$ cat config.mk
export PLATFORM = asap7
export DESIGN_NAME = alu_seq_addsub
export DESIGN_NICKNAME = d
export VERILOG_FILES = /design/src/rtl/alu_seq_addsub.sv
export SDC_FILE = /design/constraint.sdc
export NUM_CORES = 1
export LEC_CHECK = 0
export BUFFER_PORTS_ARGS = -buffer_cell BUFx2_ASAP7_75t_R
export CAP_MARGIN = 5
export CORE_ASPECT_RATIO = 0.5
export CORE_MARGIN = 1
export CORE_UTILIZATION = 58
export CORNER = BC
export CTS_CLUSTER_SIZE = 12
export DETAILED_ROUTE_END_ITERATION = 8
export PLACE_DENSITY_LB_ADDON = 0.15
export SYNTH_ARGS = -nofsm -noshare
export SYNTH_HDL_FRONTEND = slang
export SYNTH_SLANG_ARGS = --single-unit
$ cat constraint.sdc
# times in ps, capacitances in fF
create_clock -name clk -period 560 [get_ports clk]
set_input_delay 56 -clock clk [delete_from_list [all_inputs] [get_ports clk]]
set_output_delay 56 -clock clk [all_outputs]
set_load 0.5 [all_outputs]
$ cat src/rtl/alu_seq_addsub.sv
// Multi-cycle Y86 execute unit: add/sub/and/xor on WIDTH-bit operands,
// one SLICE-bit chunk per clock with a registered carry between chunks.
// Valid/ready on both sides; holds the Y86 condition codes ZF/SF/OF.
module alu_seq_addsub #(
  parameter int WIDTH = 64,
  parameter int SLICE = 16
) (
  input  logic                    clk,
  input  logic                    rst,
  input  logic                    in_valid,
  output logic                    in_ready,
  input  logic [1:0]              alu_fun,
  input  logic signed [WIDTH-1:0] a,
  input  logic signed [WIDTH-1:0] b,
  input  logic                    set_cc,
  output logic                    out_valid,
  input  logic                    out_ready,
  output logic signed [WIDTH-1:0] result,
  output logic                    overflow,
  output logic                    zf,
  output logic                    sf,
  output logic                    of
);

  localparam int NSLICE = WIDTH / SLICE;
  localparam int IDX_W  = (NSLICE > 1) ? $clog2(NSLICE) : 1;

  localparam logic [1:0] FUN_ADD = 2'd0;
  localparam logic [1:0] FUN_SUB = 2'd1;
  localparam logic [1:0] FUN_AND = 2'd2;
  localparam logic [1:0] FUN_XOR = 2'd3;

  typedef enum logic [1:0] {IDLE, CALC, DONE} state_t;

  state_t                  state;
  logic signed [WIDTH-1:0] a_q;
  logic signed [WIDTH-1:0] b_q;      // holds ~b for sub
  logic [1:0]              fun_q;
  logic                    setcc_q;
  logic                    carry;
  logic [IDX_W-1:0]        idx;

  logic [SLICE-1:0]        a_s;
  logic [SLICE-1:0]        b_s;
  logic [SLICE:0]          sum_s;
  logic [SLICE-1:0]        r_s;
  logic                    c_s;
  logic                    last;

  // Signed overflow from operand/result sign bits. For sub, b_q already
  // holds ~b, so "a sign == stored b sign" is the same as "a sign != b sign".
  function automatic logic signed_ovf(input logic [1:0] fun, input logic a_msb,
                                      input logic bq_msb, input logic r_msb);
    return ((fun == FUN_ADD) || (fun == FUN_SUB)) &&
           (a_msb == bq_msb) && (r_msb != a_msb);
  endfunction

  assign in_ready = (state == IDLE) && !rst;

  // Select the current slice and compute its result and carry-out.
  always_comb begin
    a_s = '0;
    b_s = '0;
    for (int i = 0; i < NSLICE; i++) begin
      if (idx == IDX_W'(i)) begin
        a_s = a_q[i*SLICE +: SLICE];
        b_s = b_q[i*SLICE +: SLICE];
      end
    end
    sum_s = {1'b0, a_s} + {1'b0, b_s} + {{SLICE{1'b0}}, carry};
    r_s   = sum_s[SLICE-1:0];
    c_s   = sum_s[SLICE];
    case (fun_q)
      FUN_AND: begin r_s = a_s & b_s; c_s = 1'b0; end
      FUN_XOR: begin r_s = a_s ^ b_s; c_s = 1'b0; end
      default: ;
    endcase
    last = (idx == IDX_W'(NSLICE - 1));
  end

  // Control FSM, slice write-back and condition-code register.
  always_ff @(posedge clk) begin
    if (rst) begin
      state     <= IDLE;
      result    <= '0;
      overflow  <= 1'b0;
      out_valid <= 1'b0;
      zf        <= 1'b1;
      sf        <= 1'b0;
      of        <= 1'b0;
      idx       <= '0;
      carry     <= 1'b0;
      fun_q     <= FUN_ADD;
      setcc_q   <= 1'b0;
    end else begin
      case (state)
        IDLE: begin
          if (in_valid) begin
            a_q     <= a;
            b_q     <= (alu_fun == FUN_SUB) ? ~b : b;
            fun_q   <= alu_fun;
            setcc_q <= set_cc;
            carry   <= (alu_fun == FUN_SUB);
            idx     <= '0;
            state   <= CALC;
          end
        end
        CALC: begin
          for (int i = 0; i < NSLICE; i++) begin
            if (idx == IDX_W'(i)) result[i*SLICE +: SLICE] <= r_s;
          end
          carry <= c_s;
          if (last) begin
            idx       <= '0;
            state     <= DONE;
            out_valid <= 1'b1;
            overflow  <= signed_ovf(fun_q, a_q[WIDTH-1], b_q[WIDTH-1], r_s[SLICE-1]);
          end else begin
            idx <= idx + 1'b1;
          end
        end
        DONE: begin
          if (out_ready) begin
            out_valid <= 1'b0;
            state     <= IDLE;
            if (setcc_q) begin
              zf <= (result == '0);
              sf <= result[WIDTH-1];
              of <= overflow;
            end
          end
        end
        default: state <= IDLE;
      endcase
    end
  end

endmodule

# Word level (Yosys, flattened, before mapping)
# Cells that the tools add are included.
[op_classes]
n_bitwise = 4
muxes = 23
eq_ne = 14
add_sub_neg = 3
reduce_logical = 22
div = 0
n_lt_le_gt_ge = 0
multipliers = 0
shift = 0
[ops]
columns = ["op", "n"]
rows = [
  ["2-to-1 mux 16 bit", 8],
  ["zero test 64 bit", 1],
  ["2-to-1 mux 64 bit", 1],
  ["inverter 64 bit", 1],
  ["one-hot mux 16 bit (2 select lines)", 1],
  ["adder 16 x 16 -> 17 bit", 1],
  ["adder 17 x 1 -> 17 bit", 1],
  ["AND 16 bit", 1],
  ["XOR 16 bit", 1],
  ["AND reduction 2 bit", 6],
  ["AND reduction 3 bit", 4],
  ["equality test 2 bit, second input constant", 5],
  ["2-to-1 mux 2 bit", 5],
  ["equality test 2 x 1 -> 1 bit, second input constant", 4],
  ["zero test 2 bit", 3],
  ["!= test 2 bit, second input constant", 3],
  ["one-hot mux 2 bit (3 select lines)", 1],
  ["2-to-1 mux 1 bit", 4],
  ["one-hot mux 1 bit (2 select lines)", 2],
  ["one-hot mux 2 bit (2 select lines)", 1],
  ["nonzero test 2 bit", 2],
  ["logical AND 1 bit", 3],
  ["adder 2 x 1 -> 2 bit, second input constant", 1],
  ["OR reduction 2 bit", 1],
  ["5 further kinds", 5],
]
[totals]
mem_bits_rw = 0
latchBits = 0
ff_bits = 205
memories = 0
output_inout_bits = 70
mem_bits_ro = 0

# Longest topological paths before layout
# Gate-level depths: netlist of the first run.
[depth]
word_depth = 10
mapped_depth = 21
mapped_depth_nobuf = 16

# Worst setup path after synthesis of the first run
# OpenSTA, ideal clock, no wires.
[synth_path]
path_kind = "reg2reg"
start = "register idx[0]"
end = "register result[44]"
arrival_ps = 417.3
stages_incl_launch_ff = 21
path_slack_ps = 129.7
setup_time_ps = 13.0
path_cell_list = "DFFHQNx1 BUFx12f BUFx4f BUFx3 BUFx2 AND2x2 AO21x1 OA21x2 BUFx2 FAx1 INVx1 AND3x1 OR4x1 AND2x2 FAx1 AO31x2 AO221x1 AOI21x1 AOI21x1 OA222x2 AOI211x1"
[synth_via]
elab_chain_cells = 8
[synth_lines]
columns = ["element", "line_no", "rtl"]
rows = [
  ["start, declared", "41", "logic [IDX_W-1:0] idx;"],
  ["start signal, assigned", "119", "idx <= idx + 1'b1;"],
  ["zero test 2 bit", "65", "if (idx == IDX_W'(i)) begin"],
  ["2-to-1 mux 16 bit (4 in a row)", "65", ""],
  ["adder 16 x 16 -> 17 bit", "70", "sum_s = {1'b0, a_s} + {1'b0, b_s} + {{SLICE{1'b0}}, carry};"],
  ["adder 17 x 1 -> 17 bit", "70", ""],
  ["one-hot mux 16 bit (2 select lines)", "73", "case (fun_q)"],
  ["end signal, assigned by index", "110", "if (idx == IDX_W'(i)) result[i*SLICE +: SLICE] <= r_s;"],
  ["end, declared", "18", "output logic signed [WIDTH-1:0] result,"],
]
# Several ways; a longest one is shown, not always the timed one.
# A chain may end at the register's enable or synchronous reset.

# Worst setup path in the final report of the first run
[layout_path]
start = "register idx[1]"
end = "register result[28]"
# The elaborated chain is that of the path after synthesis.

==> results.cfg, run 1 <==
[global_route]
grt_usage_pct = 12.2
first_global_vias = 10965
grt_max_degree = 73
grt_pass1_wl_um = 5730
gr-total-overflow = 0

[logic_synthesis]
synth-seq-area-share_pct = 35.4
yosys_warnings = 1
synth_cell_type_count = 44
async_flop_share_pct = 0
syn_inst = 1287
ys_ff_latch = 205
synth_fp_nets = 1425
avgSynthCellArea_um2 = 0.131
synth_area_um2 = 169
synth_flop_cell = DFFHQNx1

[job]
maxCapViolations = 0

[die]
die_area_um2 = 367
core_area_um2 = 286
rows = 44
initial_utilization_pct = 59.0
die-width_um = 26.1
dieHeight_um = 14.1
io_pins = 205

[placement]
dpl.hpwl_um = 2870
place_inst = 1498
io_buffers = 204
gp_congestion = 0.597

[setup_path]
worstSetupPathType = reg -> reg
critPathCaptureType = flip-flop
crit_arrival_ps = 482
crit_chain = INVx2, AO211x2, AND3x1, OR4x1, AND2x2, FAx1, AO31x2, AO221x1, AOI21x1, AOI21x1, OA222x2, AOI211x1
cpPeakStageDelay_ps = 81
crit_family = compound AO/OA/AOI/OAI gates
crit_cells = 12
worst_path_most_repeated_cell = AOI21x1
crit_slowest_cell = DFFHQNx1
reg2reg_slack_ps = 135
path_buf_inv = 1
crit_fanout = 38
timing.rr.start = idx[1]
startpoint_type = flip-flop
required_ps = 617
ff2ff_path_depth = 12
r2r-end = result[28]

[worst_hold_path]
hold_path_end = a_q[38]
holdPathStages = 2
hp-class = in -> reg
hold_path_startpoint = a[38]

[clock_tree]
clk_pin_slew_ps = 10
cts_tree = done
postCtsSetupBuffers = 0
cts_num_sinks = 205
ctsHoldBuffers = 0
cts_buffers = 21
root_buffer = BUFx8
clk_latency_ps = 67
cts_resized = 0
h-tree-depth = 1
clockBufferDepth = 3

[timing]
setup-tns-final_ps = 0
slew_headroom_pct = 32.4
period_minus_slack_ps = 425
drv_slew = 0
worstMarginPinSlew_ps = 216
grt_setup_unrepaired = false
clock.fmax_mhz = 2350
setup_viol = 0
clock_skew_ps = 6.16
fin_crit_sh_pct = 75.9
final-hold-violation-count = 0

[cells_and_area]
synthToLayoutAreaGrowth_pct = 10.1
final.fill_count = 1532
fin_util_pct = 65.0
diodes = 0
layout-drive-gt1-share_pct = 42.5
finalNonFillerCells = 1522
final_nets = 1571

[pwr]
irDropWorstVdd_uv = 4140
leakagePower_uw = 0.120
p_per_area_nw_per_um2 = 10600

[route]
drtAntennaViolNets = 0
drtIter0Drc = 306
num_vias = 12054
drt_first_pass_iters = 6
totalWireLength_um = 3770
wl_per_cell_um = 2.48
viasPerCell = 7.92
drc = 0

[status]
run_status = finished, final reports clean
[worst max path at each step]
stage	startpoint	slack [ps]	endpoint
6_report	idx[1]	135	result[28]
5_1_grt	idx[1]	125	result[28]
4_1_cts	idx[1]	139	result[12]
3_5_place_dp	idx[1]	139	result[12]
3_3_place_gp	idx[1]	145	result[44]
2_1_floorplan	idx[0]	130	result[44]
[layer usage]
| metal | track usage (%) | vias up | wire length [um] |
|---|---|---|---|
| M7 | 0 | - | 0 |
| M6 | 0 | 0 | 0 |
| M5 | 2.66 | 0 | 147 |
| M4 | 4.12 | 177 | 426 |
| M3 | 23.0 | 781 | 1700 |
| M2 | 29.7 | 6471 | 1500 |
| M1 | - | 4625 | - |
[cells in the mapped netlist (2+ instances only)]
cell type | instances | area [um^2]
AND2x2 | 53 | 4.64
AND3x1 | 25 | 2.19
AND4x1 | 15 | 1.53
AND5x1 | 8 | 0.933
AO211x2 | 25 | 5.83
AO21x1 | 98 | 8.57
AO221x1 | 4 | 0.583
AO22x1 | 5 | 0.656
AO31x2 | 2 | 0.467
AO32x1 | 3 | 0.350
AOI211x1 | 20 | 3.50
AOI21x1 | 19 | 2.22
BUFx12f | 5 | 1.31
BUFx2 | 73 | 5.32
BUFx3 | 6 | 0.525
BUFx4f | 2 | 0.233
BUFx6f | 4 | 0.583
DFFHQNx1 | 205 | 59.8
FAx1 | 3 | 0.612
INVx1 | 123 | 5.38
MAJx2 | 10 | 1.31
NAND2x1 | 149 | 13.0
NAND3x1 | 2 | 0.321
NOR2x1 | 73 | 6.39
OA211x2 | 74 | 8.63
OA21x2 | 98 | 10.0
OA222x2 | 2 | 0.350
OA22x2 | 3 | 0.437
OAI21x1 | 22 | 2.57
OAI22x1 | 16 | 2.33
OR2x2 | 22 | 1.92
OR3x1 | 27 | 2.36
OR4x1 | 6 | 0.612
XNOR2x2 | 54 | 8.66
XOR2x2 | 22 | 3.53
[layout make-up]
cell class                 instances  area [um^2]  area share (%)
clock buffer                      23         6.44            3.47
inverter                         125         5.54            2.98
clock inverter                     1        0.146          0.0784
multi-input combinational        867         95.7            51.5
tap                               88         2.57            1.38
timing repair buffer             213         15.8            8.48
sequential                       205         59.8            32.2
[layout by cell type (no fill, tap or decap), drive strengths merged, types with 22 or more instances in the layout]
cell type / instances
BUF: 236
DFFHQN: 205
NAND2: 149
INV: 126
AO21: 99
OA21: 98
OA211: 74
NOR2: 74
XNOR2: 55
AND2: 53
OR3: 28
AO211: 25
AND3: 25
OAI21: 22
XOR2: 22
OR2: 22
[power breakdown]
part	switching (uW)	internal [uW]
Combinational	343	343
Clock	220	323
Sequential	65.2	674
Total	628	1340
[sequential cells by signal (all words and copies together), names as in the netlist]
register	flops
state	2
sf	1
carry	1
result	64
overflow	1
setcc_q	1
idx	2
fun_q	2
a_q	64
zf	1
of	1
b_q	64
out_valid	1
[per-stage QoR]
step / worst slack (ps) / area (um^2) / total power, uW / hold slack [ps]
finish: 135 / 186 / 1970 / 2.77
global route: 125 / 186 / 2010 / 0.453
CTS: 139 / 186 / 1960 / 0.618
detailed placement: 139 / 179 / 1430 / 35.4
global placement: 145 / 179 / 1420 / 35.5
floorplan: 130 / 169 / 1330 / 34.0
[kinds of logic after synthesis]
logic type / after synthesis / share of synthesized area, %
compound gates: 393 / 27.7
xor+xnor: 77 / 7.32
fa+ha+maj: 13 / 1.14
buf+inv: 215 / 8.01
flops: 205 / 35.4
simple gates: 384 / 20.4
Note: power is estimated with default switching activity, not from simulation.
==> inputs of run 2 (changes only) <==
Settings changed: ABC_AREA from default to 1.
Clock period 560 ps to 430 ps, I/O delays scaled along.
==> results.cfg, run 2 <==
[pwr]
irDropWorstVdd_uv = 6290
seqPwrFrac_pct = 36.0
p_per_area_nw_per_um2 = 14300
p_comb_share_pct = 37.5
p_int_uw = 1760
sw_frac_of_total_pct = 34.2
p_clk_share_pct = 26.6
p_switching_uw = 918
leakagePower_uw = 0.120

[timing]
slew_headroom_pct = 56.3
fin_crit_sh_pct = 90.3
clock_skew_ps = 6.77
drv_slew = 0
setup_viol = 0
final-hold-violation-count = 0
period_minus_slack_ps = 389
worstMarginPinSlew_ps = 140
setup-tns-final_ps = 0
clock.fmax_mhz = 2570
grt_setup_unrepaired = false

[route]
drt_first_pass_iters = 4
totalWireLength_um = 3650
drc = 0
viasPerCell = 7.48
drtIter0Drc = 251
num_vias = 11916
drtAntennaViolNets = 0
wl_per_cell_um = 2.29

[cells_and_area]
final_nets = 1644
reg_top3 = a_q: 64 flops, b_q: 64 flops, result: 64 flops
multi_input_area_um2 = 90.4
synthToLayoutAreaGrowth_pct = 15.2
final_cell_mix = 268 x BUFx2, 205 x DFFHQNx1, 185 x NAND2x1, 156 x OA21x2, 146 x INVx1
final.fill_count = 1473
design_area_um2 = 187
layout-drive-gt1-share_pct = 38.9
layout_commonest_cell = BUFx2
finalNonFillerCells = 1593
diodes = 0
ff_latch_area_um2 = 59.8

[status]
run_status = finished, final reports clean

[clock_tree]
cts_num_sinks = 205
clockBufferDepth = 3
clk_latency_ps = 68
postCtsSetupBuffers = 0
root_buffer = BUFx8
cts_buffers = 21
cts_tree = done
cts_resized = 0
h-tree-depth = 1
ctsHoldBuffers = 61
clk_pin_slew_ps = 10

[die]
dieHeight_um = 13.8
core_area_um2 = 274
die-width_um = 25.7
die_area_um2 = 355
rows = 43
io_pins = 205
initial_utilization_pct = 59.3

[setup_path]
worstSetupPathType = reg -> reg
required_ps = 481
cpPeakStageDelay_ps = 63
crit_chain = INVx4, NAND2x2, BUFx3, OAI21x1, OAI21x1, XNOR2x2, NOR2x1, OAI21x1, FAx1, INVx1, OR4x1, NAND2x1, XOR2x2, AOI21x1, AOI21x1
critPathCaptureType = flip-flop
crit_fanout = 16
worst_path_most_repeated_cell = OAI21x1
startpoint_type = flip-flop
crit_slowest_cell = DFFHQNx1
crit_arrival_ps = 440

[global_route]
gr-total-overflow = 0
grt_pass1_wl_um = 5690
m3_usage_pct = 23.2
grt_use_m4_pct = 2.83
grt_usage_pct = 12.3
top_usage_layer = M2
grt_max_degree = 55
use_m2_pct = 30.7
first_global_vias = 11150

[worst_hold_path]
hp-class = in -> reg

[logic_synthesis]
synth_fp_nets = 1406
async_flop_share_pct = 0
yosys-top-cells-area = DFFHQNx1 37%, NAND2x1 10%, OA21x2 9.8%
post-synth-top-area-cell = DFFHQNx1
synth-seq-area-share_pct = 36.8
synth_cell_type_count = 35
synth_commonest_cells = 205 x DFFHQNx1, 187 x NAND2x1, 156 x OA21x2
synth_flop_cell = DFFHQNx1
synth_area_um2 = 162
ys_ff_latch = 205
synth_top_area_share_pct = 36.8
synth.most_common_cell = DFFHQNx1
yosys_warnings = 1
syn_inst = 1268
avgSynthCellArea_um2 = 0.128

[placement]
dpl.hpwl_um = 2840
placed_area_um2 = 176
place_inst = 1506
io_buffers = 204
gp_congestion = 0.586

[job]
maxCapViolations = 0
[run 2: power groups by stage]
stage                     combinational, uW  clock, uW  sequential [uW]
after floorplan                         857          0              967
after global placement                  976          0              982
after detailed placement                986          0              982
after CTS                              1000        714              965
after global routing                   1050        736              968
final                                  1000        712              964
[run 2: metal layers]
metal / routed length (um) / vias to the layer above
M1: - / 4618
M2: 1480 / 6375
M3: 1650 / 749
M4: 342 / 174
M5: 171 / 0
M6: 0 / 0
M7: 0 / -
[run 2: path summary, 6_finish.rpt]
check                                  end  slack (ps)    start  depth (start not counted)
worst max-delay path            result[12]          41   idx[1]                         15
worst min-delay path               a_q[38]           2    a[38]                          3
worst max register to register  result[12]          41   idx[1]                         15
worst min register to register     a_q[33]          45  a_q[33]                          2
[run 2: final cells by class]
class / instances / share of cell area, %
sequential: 205 / 31.9
tap: 86 / 1.34
timing repair buffer: 286 / 11.4
inverter: 148 / 3.49
clock inverter: 2 / 0.156
multi-input combinational: 844 / 48.3
clock buffer: 22 / 3.40
[run 2: kinds of logic after synthesis]
kind of cell    Yosys count  synth area share, %
buf+inv                 219                 7.59
compound gates          428                 28.3
flops                   205                 36.8
fa+ha+maj                 3                0.377
simple gates            323                 18.1
xor+xnor                 90                 8.89
[run 2: stage by stage]
step	worst slack [ps]	hold slack, ps	total power (uW)	util, %
floorplan	60.0	43.0	1820	-
global placement	54.9	44.7	1960	64.2
detailed placement	46.9	44.3	1970	64.2
CTS	41.7	0.249	2680	68.3
global route	25.1	0.0876	2750	68.3
finish	41.5	2.46	2680	68.3
[run 2: worst max-delay path, delay by kind of cell, from the launching register on]
kind | cells | cell delay [ps]
AOI/OAI and AO/OA | 5 | 83
xor gates and xnor gates | 2 | 58
adders and majority gates | 1 | 26
buffers and inverters | 3 | 66
DFF | 1 | 63
and+or+nand+nor | 4 | 72
==> inputs of run 3 (changes only) <==
Settings changed: CORE_ASPECT_RATIO 0.5 to default, CORE_MARGIN 1 to default, CTS_CLUSTER_DIAMETER from default to 30.
==> results.cfg, run 3 (synthesis gave the netlist of run 2 again) <==
[route]
viasPerCell = 7.08
drtAntennaViolNets = 0
totalWireLength_um = 3590
drt_first_pass_iters = 4
wl_per_cell_um = 2.13
drc = 0
num_vias = 11906
drtIter0Drc = 193

[timing]
clock_skew_ps = 5.03
slew_headroom_pct = 59.5
drv_slew = 0
worst_slack_ps = 51.0
final-hold-violation-count = 0
setup-tns-final_ps = 0
fin_crit_sh_pct = 88.1
worstMarginPinSlew_ps = 130
grt_setup_unrepaired = false
clock.fmax_mhz = 2640
period_minus_slack_ps = 379
setup_viol = 0

[die]
io_pins = 205
dieHeight_um = 18.7
core_area_um2 = 275
rows = 61
die_area_um2 = 351
die-width_um = 18.7
initial_utilization_pct = 59.1

[setup_path]
required_ps = 488
crit_fanout = 15
crit_arrival_ps = 437
worstSetupPathType = reg -> reg
reg2reg_slack_ps = 51
startpoint_type = flip-flop
critPathCaptureType = flip-flop

[cells_and_area]
synthToLayoutAreaGrowth_pct = 16.7
final_nets = 1697
design_area_um2 = 189
layout-drive-gt1-share_pct = 41.0
layout_commonest_cell = BUFx2
diodes = 0
reg_top3 = a_q: 64 flops, b_q: 64 flops, result: 64 flops
final_cell_mix = 319 x BUFx2, 205 x DFFHQNx1, 185 x NAND2x1, 156 x OA21x2, 146 x INVx1

[global_route]
grt_pass1_wl_um = 5600
top_usage_layer = M2
first_global_vias = 10992
grt_use_m4_pct = 2.88
grt_max_degree = 59
m3_usage_pct = 25.1
grt_usage_pct = 12.4
use_m2_pct = 29.4
gr-total-overflow = 0

[clock_tree]
cts_buffers = 21
cts_tree = done
clk_pin_slew_ps = 13
cts_resized = 0
h-tree-depth = 1
root_buffer = BUFx4
cts_num_sinks = 205
postCtsSetupBuffers = 0
clk_latency_ps = 70
clockBufferDepth = 3

[placement]
dpl.hpwl_um = 2730
placed_area_um2 = 177
place_ws_ps = 54.8
io_buffers = 204
gp_congestion = 0.578

[pwr]
totalPowerFinal_uw = 2420
irDropWorstVdd_uv = 8370
p_per_area_nw_per_um2 = 12800
leakagePower_uw = 0.120

[worst_hold_path]
hp-class = in -> reg

[job]
maxCapViolations = 0

[status]
run_status = finished, final reports clean
-- run 3: routing by layer --
metal	share of wire, %	up-vias	wire, um
M7	0	-	0
M6	0	0	0
M5	3.9	0	139
M4	9.6	127	345
M3	48	708	1710
M2	39	6347	1390
M1	-	4724	-
-- run 3: final cells by class --
class | instances | area (um^2)
multi-input cells | 844 | 90.4
fillers | 1476 | 85.4
flip-flops and latches | 205 | 59.8
repair buffers | 339 | 25.4
inverters | 148 | 6.53
well taps | 122 | 3.56
clock buffers | 22 | 3.53
clock inverters | 2 | 0.219
-- run 3: final timing paths --
kind	from	endpoint	cells after the start
hold / removal	b[1]	b_q[1]	3
setup / recovery	idx[1]	result[40]	16
hold reg to reg	b_q[34]	b_q[34]	2
setup reg to reg	idx[1]	result[40]	16
-- run 3: timing repair --
| item | CTS | global route |
|---|---|---|
| hold buffers | 110 | 4 |
| endpoints found under the hold margin | 67 | 4 |
| setup endpoints to repair | 0 | 0 |
-- run 3: metrics by stage --
stage / util, % / hold WS [ps] / std cells
5_1_grt: 68.9 / 0.912 / 1682
4_1_cts: 68.8 / 0.0253 / 1678
3_3_place_gp: 64.6 / 44.5 / 1544
2_1_floorplan: - / 43.0 / 1268
3_5_place_dp: 64.6 / 44.8 / 1544
6_report: 68.9 / 4.59 / 1682
-- run 3: worst max-delay path: stages, from the launching register on --
cell and delay, ps:
DFFHQNx1 45, BUFx3 29, NAND2x2 38, NOR2x1 13, OR4x1 34, INVx1 14
FAx1 21, INVx1 18, FAx1 26, NAND2x1 17, OR3x1 17, AOI21x1 16
INVx1 12, NAND2x1 8, XOR2x2 25, AOI21x1 15, AOI21x1 15
-- run 3: power breakdown --
group	switching (uW)	internal (uW)	leakage [uW]	total (uW)
sequential	82.3	877	0.0314	959
combinational	540	470	0.0853	1010
clock	241	213	0.00319	453
